--- src/rtl/prco_fetch.sv ---
// PRCO instruction fetch unit: owns the program counter, issues reads to a
// synchronous instruction ROM and hands each returned word to the decoder.
module prco_fetch #(
    parameter int unsigned         PC_WIDTH    = 32'd8,
    parameter logic [PC_WIDTH-1:0] RESET_PC    = {PC_WIDTH{1'b0}},
    parameter int unsigned         MEM_LATENCY = 32'd1
) (
    input  logic                i_clk,
    input  logic                i_reset,
    input  logic                i_en,
    input  logic                i_fetch,
    input  logic                i_jmp,
    input  logic [PC_WIDTH-1:0] i_jmp_addr,
    output logic [PC_WIDTH-1:0] q_mem_addr,
    output logic                q_mem_re,
    input  logic [15:0]         i_mem_data,
    output logic [15:0]         q_instr,
    output logic                q_ce,
    output logic [PC_WIDTH-1:0] q_pc,
    output logic                q_busy
);

    localparam logic [2:0]          LAT_C  = 3'(MEM_LATENCY);
    localparam logic [PC_WIDTH-1:0] PC_ONE = {{(PC_WIDTH-1){1'b0}}, 1'b1};
    localparam logic [15:0]         NOP_C  = 16'h0000;

    typedef enum logic [1:0] {
        ST_BOOT = 2'd0,
        ST_IDLE = 2'd1,
        ST_WAIT = 2'd2
    } state_t;

    state_t              state_r,    state_s;
    logic [PC_WIDTH-1:0] pc_r,       pc_s;
    logic [PC_WIDTH-1:0] mem_addr_r, mem_addr_s;
    logic                mem_re_r,   mem_re_s;
    logic [15:0]         instr_r,    instr_s;
    logic                ce_r,       ce_s;
    logic                busy_r,     busy_s;
    logic                pending_r,  pending_s;
    logic                flush_r,    flush_s;
    logic [2:0]          cnt_r,      cnt_s;
    logic [PC_WIDTH-1:0] target_s;

    // Next-state and next-output values of the fetch sequencer.
    always_comb begin
        state_s    = state_r;
        pc_s       = pc_r;
        mem_addr_s = mem_addr_r;
        mem_re_s   = 1'b0;
        instr_s    = instr_r;
        ce_s       = 1'b0;
        busy_s     = busy_r;
        pending_s  = pending_r;
        flush_s    = flush_r;
        cnt_s      = cnt_r;
        // A redirect in the same cycle always wins the address.
        target_s   = i_jmp ? i_jmp_addr : pc_r;
        case (state_r)
            ST_BOOT, ST_IDLE: begin
                if (i_en && ((state_r == ST_BOOT) || i_fetch || pending_r)) begin
                    state_s    = ST_WAIT;
                    mem_addr_s = target_s;
                    mem_re_s   = 1'b1;
                    busy_s     = 1'b1;
                    pc_s       = target_s + PC_ONE;
                    pending_s  = 1'b0;
                    cnt_s      = 3'd0;
                end else begin
                    pc_s      = target_s;
                    pending_s = pending_r | i_fetch;
                end
            end
            ST_WAIT: begin
                pc_s      = target_s;
                flush_s   = flush_r | i_jmp;
                pending_s = i_jmp ? 1'b0 : (pending_r | i_fetch);
                if (cnt_r == LAT_C) begin
                    state_s = ST_IDLE;
                    busy_s  = 1'b0;
                    flush_s = 1'b0;
                    cnt_s   = 3'd0;
                    // A redirected read is dropped and the new target is fetched next edge.
                    if (flush_r || i_jmp) begin
                        pending_s = 1'b1;
                    end else begin
                        instr_s = i_mem_data;
                        ce_s    = 1'b1;
                    end
                end else begin
                    cnt_s = cnt_r + 3'd1;
                end
            end
            default: begin
                state_s   = ST_IDLE;
                busy_s    = 1'b0;
                flush_s   = 1'b0;
                pending_s = 1'b0;
                cnt_s     = 3'd0;
            end
        endcase
    end

    // State and output registers with asynchronous active-low reset.
    always_ff @(posedge i_clk or negedge i_reset) begin
        if (!i_reset) begin
            state_r    <= ST_BOOT;
            pc_r       <= RESET_PC;
            mem_addr_r <= {PC_WIDTH{1'b0}};
            mem_re_r   <= 1'b0;
            instr_r    <= NOP_C;
            ce_r       <= 1'b0;
            busy_r     <= 1'b0;
            pending_r  <= 1'b0;
            flush_r    <= 1'b0;
            cnt_r      <= 3'd0;
        end else begin
            state_r    <= state_s;
            pc_r       <= pc_s;
            mem_addr_r <= mem_addr_s;
            mem_re_r   <= mem_re_s;
            instr_r    <= instr_s;
            ce_r       <= ce_s;
            busy_r     <= busy_s;
            pending_r  <= pending_s;
            flush_r    <= flush_s;
            cnt_r      <= cnt_s;
        end
    end

    assign q_mem_addr = mem_addr_r;
    assign q_mem_re   = mem_re_r;
    assign q_instr    = instr_r;
    assign q_ce       = ce_r;
    assign q_pc       = pc_r;
    assign q_busy     = busy_r;

endmodule

--- config.mk ---
export PLATFORM = ihp-sg13g2
export DESIGN_NAME = prco_fetch
export DESIGN_NICKNAME = d
export VERILOG_FILES = /design/src/rtl/prco_fetch.sv
export SDC_FILE = /design/constraint.sdc
export NUM_CORES = 1
export LEC_CHECK = 0
export ABC_AREA = 1
export ABC_CLOCK_PERIOD_IN_PS = 2300
export BUFFER_PORTS_ARGS = -buffer_cell sg13g2_buf_4
export CAP_MARGIN = 15
export CORE_MARGIN = 22
export CORE_UTILIZATION = 30
export DETAILED_ROUTE_END_ITERATION = 10
export SETUP_SLACK_MARGIN = 0.02
export SLEW_MARGIN = 40
export SYNTH_ARGS = -nofsm -noshare
export SYNTH_HDL_FRONTEND = slang
export SYNTH_SLANG_ARGS = --single-unit
--- constraint.sdc ---
create_clock -name i_clk -period 2.3 [get_ports i_clk]
set_clock_uncertainty 0.15 [all_clocks]
set_input_delay 0.46 -clock i_clk [delete_from_list [all_inputs] [get_ports i_clk]]
set_output_delay 0.46 -clock i_clk [all_outputs]
set_load 0.02 [all_outputs]
---- Yosys cells after proc, flatten, opt, wreduce, memory -nomap -nowiden ----
Index checks and enable logic that the tools add are counted.
storage, ports and cells
  register bits after elaboration ......... 42
  bits of input ports ..................... 29
  output and inout port bits .............. 35
  logic and storage cells ................. 54
cells by class
  add/sub/neg operators ................... 2
  eq/ne operators ......................... 5
  muxes and demuxes ....................... 24
  bitwise operators ....................... 3
  reduce and logical (&&, ||, !) cells .... 10
operators with widths
  cell                   count
  $mux W8                2
  $pmux W8 S2            1
  $mux W1                12
  $add A8 B1 Y8 const B  1
  $mux W3                2
  $pmux W1 S2            3
  $pmux W3 S2            1
  $mux W2                2
  $ne A2 B2 Y1 const B   2
  $pmux W2 S2            1
  $reduce_and A2 Y1      2
  $add A3 B1 Y3 const B  1
  $eq A3 B1 Y1 const B   1
  $logic_or A1 B1 Y1     3
  $reduce_and A3 Y1      1
  $eq A2 B1 Y1 const B   1
  $eq A2 B2 Y1 const B   1
  $logic_not A2 Y1       1
  $or A1 B1 Y1           2
  $reduce_bool A2 Y1     1
  $reduce_or A2 Y1       1
  $logic_and A1 B1 Y1    1
  $not A1 Y1             1

---- Depth between registers and ports, before layout ----
  depth after elaboration ................. 6
  depth in mapped cells ................... 11
  mapped depth without buffers ............ 11

---- Least setup slack after synthesis ----
No wires, ideal clock.
  path kind ............................... in2reg
  start point ............................. input i_jmp
  end point ............................... register pc_r[7] (netlist: q_pc[7])
  library setup time ...................... 117 ps
  data arrival time ....................... 1226 ps
  data required time ...................... 2033 ps
  setup slack ............................. 807 ps
  stages on the path ...................... 11
  path buffers ............................ 1
  cells stage by stage .................... buf_16 nand2_2 nand2_2 nand2_2 nor2_2 nand4_1 nor3_2 nand2_1 nand2_1 nand3_1 nand2_1
on the way
  cells in the longest elaborated chain, start to end .. 4
RTL lines
  element               line  source
  from (decl)           12    input logic i_jmp,
  $mux W8 *             58    target_s = i_jmp ? i_jmp_addr : pc_r;
  $add A8 B1 Y8         66    pc_s = target_s + PC_ONE;
  $mux W8               61    if (i_en && ((state_r == ST_BOOT) || i_fetch || pending_r)) begin
  $pmux W8 S2 *         59    case (state_r)
  to (signal assigned)  119   pc_r <= pc_s;
  to (decl)             34    logic [PC_WIDTH-1:0] pc_r, pc_s;
Mark *: on every way between the ends. The rest lies on a longest branch, timed or not.
A chain may end at the register's enable or synchronous reset.

---- Worst setup path in the final report ----
Ends and elaborated chain as after synthesis.

==> summary.md <==
| Metric | Value |
|---|---|
| Status | finished clean |
| Fin nets | 283 |
| Depth of the most critical reg-to-reg path | 11 |
| Hold EP | q_mem_addr[0]$_DFFE_PN0P_ |
| Worst R2R Start | state_r[1]$_DFFE_PN0P_ |
| Bufs and invs on worst path | 3 |
| Post-synthesis simple-gate area fraction | 0.156 |
| Compound-Gate Fraction of Synth Area | 0.0606 |
| Clock Path Buffers | 2 |
| Count leader, synth | dfrbpq_1 |
| RSZ-0062 raised after global routing | false |
| Synth top cells by count | dfrbpq_1, mux2_1, nor2_1 |
| Share of the synthesized area in the top cell type | 0.594 |
| Max cap viols | 0 |
| Tcrit/Tclk final | 0.709 |
| # rows | 27 |
| Post-synthesis sequential area ratio | 0.594 |
| Post-Synthesis Cells | 172 |
| CP cell instances | buf_4 > buf_1 > inv_2 > nand2_2 > nand2_2 > nand2_2 > nor2_2 > nand4_1 > nor3_2 > nand2_1 > nand2_1 > nand3_1 > nand2_1 |
| Number of global-route vias before repair | 1526 |
| Vias | 1355 |
| Core area | 10800 um2 |
| Cts repair resizes | 0 |
| Critical path arrival | 1.59 ns |
| Worst-path clk slew | 0.04 ns |
| Crit path max fanout | 7 |
| Worst setup EP type | flip-flop |
| P per Cell Area | 626 nW/um2 |
| Gr usage total | 0.0438 |
| Critical path data required time | 2.26 ns |
| Placer congestion estimate | 0.498 |
| Final antenna diode count | 0 |
| Total congestion overflow | 0 |
| Synth cell types | 26 |
| Leakage | 428 nW |
| Remaining antenna violation count | 0 |
| Setup TNS | 0 ns |
| Max-fanout violation count | 0 |
| Average cell area after synthesis | 19.7 um2 |
| Number of I/O port buffers | 63 |
| RR Endpoint | q_pc[7]$_DFFE_PN0P_ |
| Least-Margin Pin Slew | 0.254 ns |
| Die Ht | 150 um |
| Post-synthesis xor/xnor area fraction | 0.0214 |
| WL/cell | 26.0 um |
| DR vias/cell | 5.23 |
| I/O pin count | 64 |
| First-pass GRT wire length | 10400 um |
| Min cycle time layout | 1.63 ns |
| Ys flop type | dfrbpq_1 |
| Final hold vios | 0 |
| TritonCTS clock tree | built |
| CTS H-tree depth | 3 |
| Hold path depth | 2 |
| P&R area growth vs syn | 32.5% |
| Drc violations | 0 |
| Setup crit start kind | primary input |
| Fin Hold WS | 0.151 ns |
| Number of iterations in the first detailed-routing pass | 4 |
| Pin count of the biggest net entering global routing | 9 |
| Cts-stage hold buffer count | 0 |
| Largest family of logic cells by synthesized area | simple AND/OR/NAND/NOR gates |
| Top post-synthesis cells by area | dfrbpq_1, mux2_1, nor2_1, a21oi_1, nand2_1 |
| DP Wirelength | 5540 um |
| Die area | 22600 um2 |
| Starting Density | 0.313 |
| Hold wc startpoint | q_mem_addr[0]$_DFFE_PN0P_ |
| CP peak stage delay | 0.22 ns |
| Worst R2R Setup Slack | 0.85 ns |
| Synth area leader | dfrbpq_1 |
| Filler cells | 663 |
| Crit Path Category | in2reg |
| Syn nets | 201 |
| Mux cell area share after synthesis | 0.114 |
| Final setup fails | 0 |
| FF+latch count, synth | 41 |
| YS warnings | 1 |
| Die X | 150 um |
| Slew margin rel. | 0.899 |
| Clock Latency Late Sink | 0.23 ns |
| Worst min-delay path class | reg2reg |
| CTS root buffer | buf_4 |
| Initial antenna violation count | 0 |
| # Taps | 0 |
| Crit-path leading delay family | simple AND/OR/NAND/NOR gates |
| Mapped Area | 3380 um2 |
| Peak supply drop | 5.81 mV |
| Initial drt markers | 60 |
| Post-CTS Setup Bufs | 0 |
| Share of layout cells above drive strength 1 | 0.347 |
| CTS Buf Count | 9 |
| Final Total Pwr | 2.81 mW |
| CTS sink cnt | 41 |
| Max-slew violations | 0 |
| Max Fclk | 0.613 GHz |
| Routed Wire Length | 6730 um |
| CP max-delay cell | nand4_1 |
-- cells in the final DEF, fill, tap and decap left out, types with 2 or more instances in the layout --
master	instances
mux2_2	3
nand2_1	14
xnor2_1	5
o21ai_1	8
nand2_2	9
nand3_1	4
nor2_1	18
nor2b_1	2
buf_1	13
nor2_2	2
or2_1	2
nand2b_1	6
dfrbpq_1	41
buf_4	72
inv_1	22
a21oi_1	12
mux2_1	18
-- sequential cells by signal, indices dropped and copies added (netlist names) --
register and flops:
q_mem_re 1, q_pc 8, cnt_r 3, q_mem_addr 8, flush_r 1, pending_r 1
q_instr 16, q_ce 1, state_r 2
-- worst max path at each step --
stage / startpoint / cells after the start / endpoint / slack (ns)
after global placement: i_jmp / 13 / q_pc[7]$_DFFE_PN0P_ / 0.49
after global routing: i_jmp / 13 / q_pc[7]$_DFFE_PN0P_ / 0.57
after detailed placement: i_jmp / 13 / q_pc[7]$_DFFE_PN0P_ / 0.44
after floorplan: i_jmp / 11 / q_pc[7]$_DFFE_PN0P_ / 0.81
final: i_jmp / 13 / q_pc[7]$_DFFE_PN0P_ / 0.67
after CTS: i_jmp / 13 / q_pc[7]$_DFFE_PN0P_ / 0.67
-- through the flow --
step | worst slack (ns) | cell area, um2 | cells | utilization
2_1_floorplan | 0.807 | 3380 | 172 | -
3_3_place_gp | 0.490 | 4320 | 243 | 0.399
3_5_place_dp | 0.436 | 4320 | 243 | 0.399
4_1_cts | 0.675 | 4490 | 259 | 0.414
5_1_grt | 0.573 | 4490 | 259 | 0.414
6_report | 0.669 | 4490 | 259 | 0.414
-- kinds of logic after synthesis --
group                     count (synthesis)
buffers and inverters                    22
muxes                                    21
AOI/OAI and AO/OA                        22
xor gates and xnor gates                  5
DFF                                      41
and+or+nand+nor                          61
-- where the power goes --
group	switching, mW	internal [mW]
registers	0.136	1.41
clock network	0.163	0.153
logic	0.458	0.490
total	0.757	2.05
-- layout make-up --
cell class,count,area (um2),area share
clock buffers,9,131,0.0291
clock inverters,7,38.1,0.00850
inverters,17,107,0.0239
multi-input cells,109,1190,0.266
flip-flops and latches,41,2010,0.448
repair buffers,76,1010,0.225
-- routing by layer --
metal   share of wire  track usage  wire length (um)  vias to the layer above
Metal4         0.0027            0                18                        0
Metal2           0.56        0.113              3770                      586
Metal1              -            -                 -                      763
Metal5              0            0                 0                        -
Metal3           0.44       0.0679              2940                        6
-- worst register-to-register path: cells and delay by family, from the launching register on --
kind                   cells  stage delay, ns
and+or+nand+nor           10            0.87
DFF                        1            0.26
buffers and inverters      1            0.07
Power figures use the tool's default switching activity.
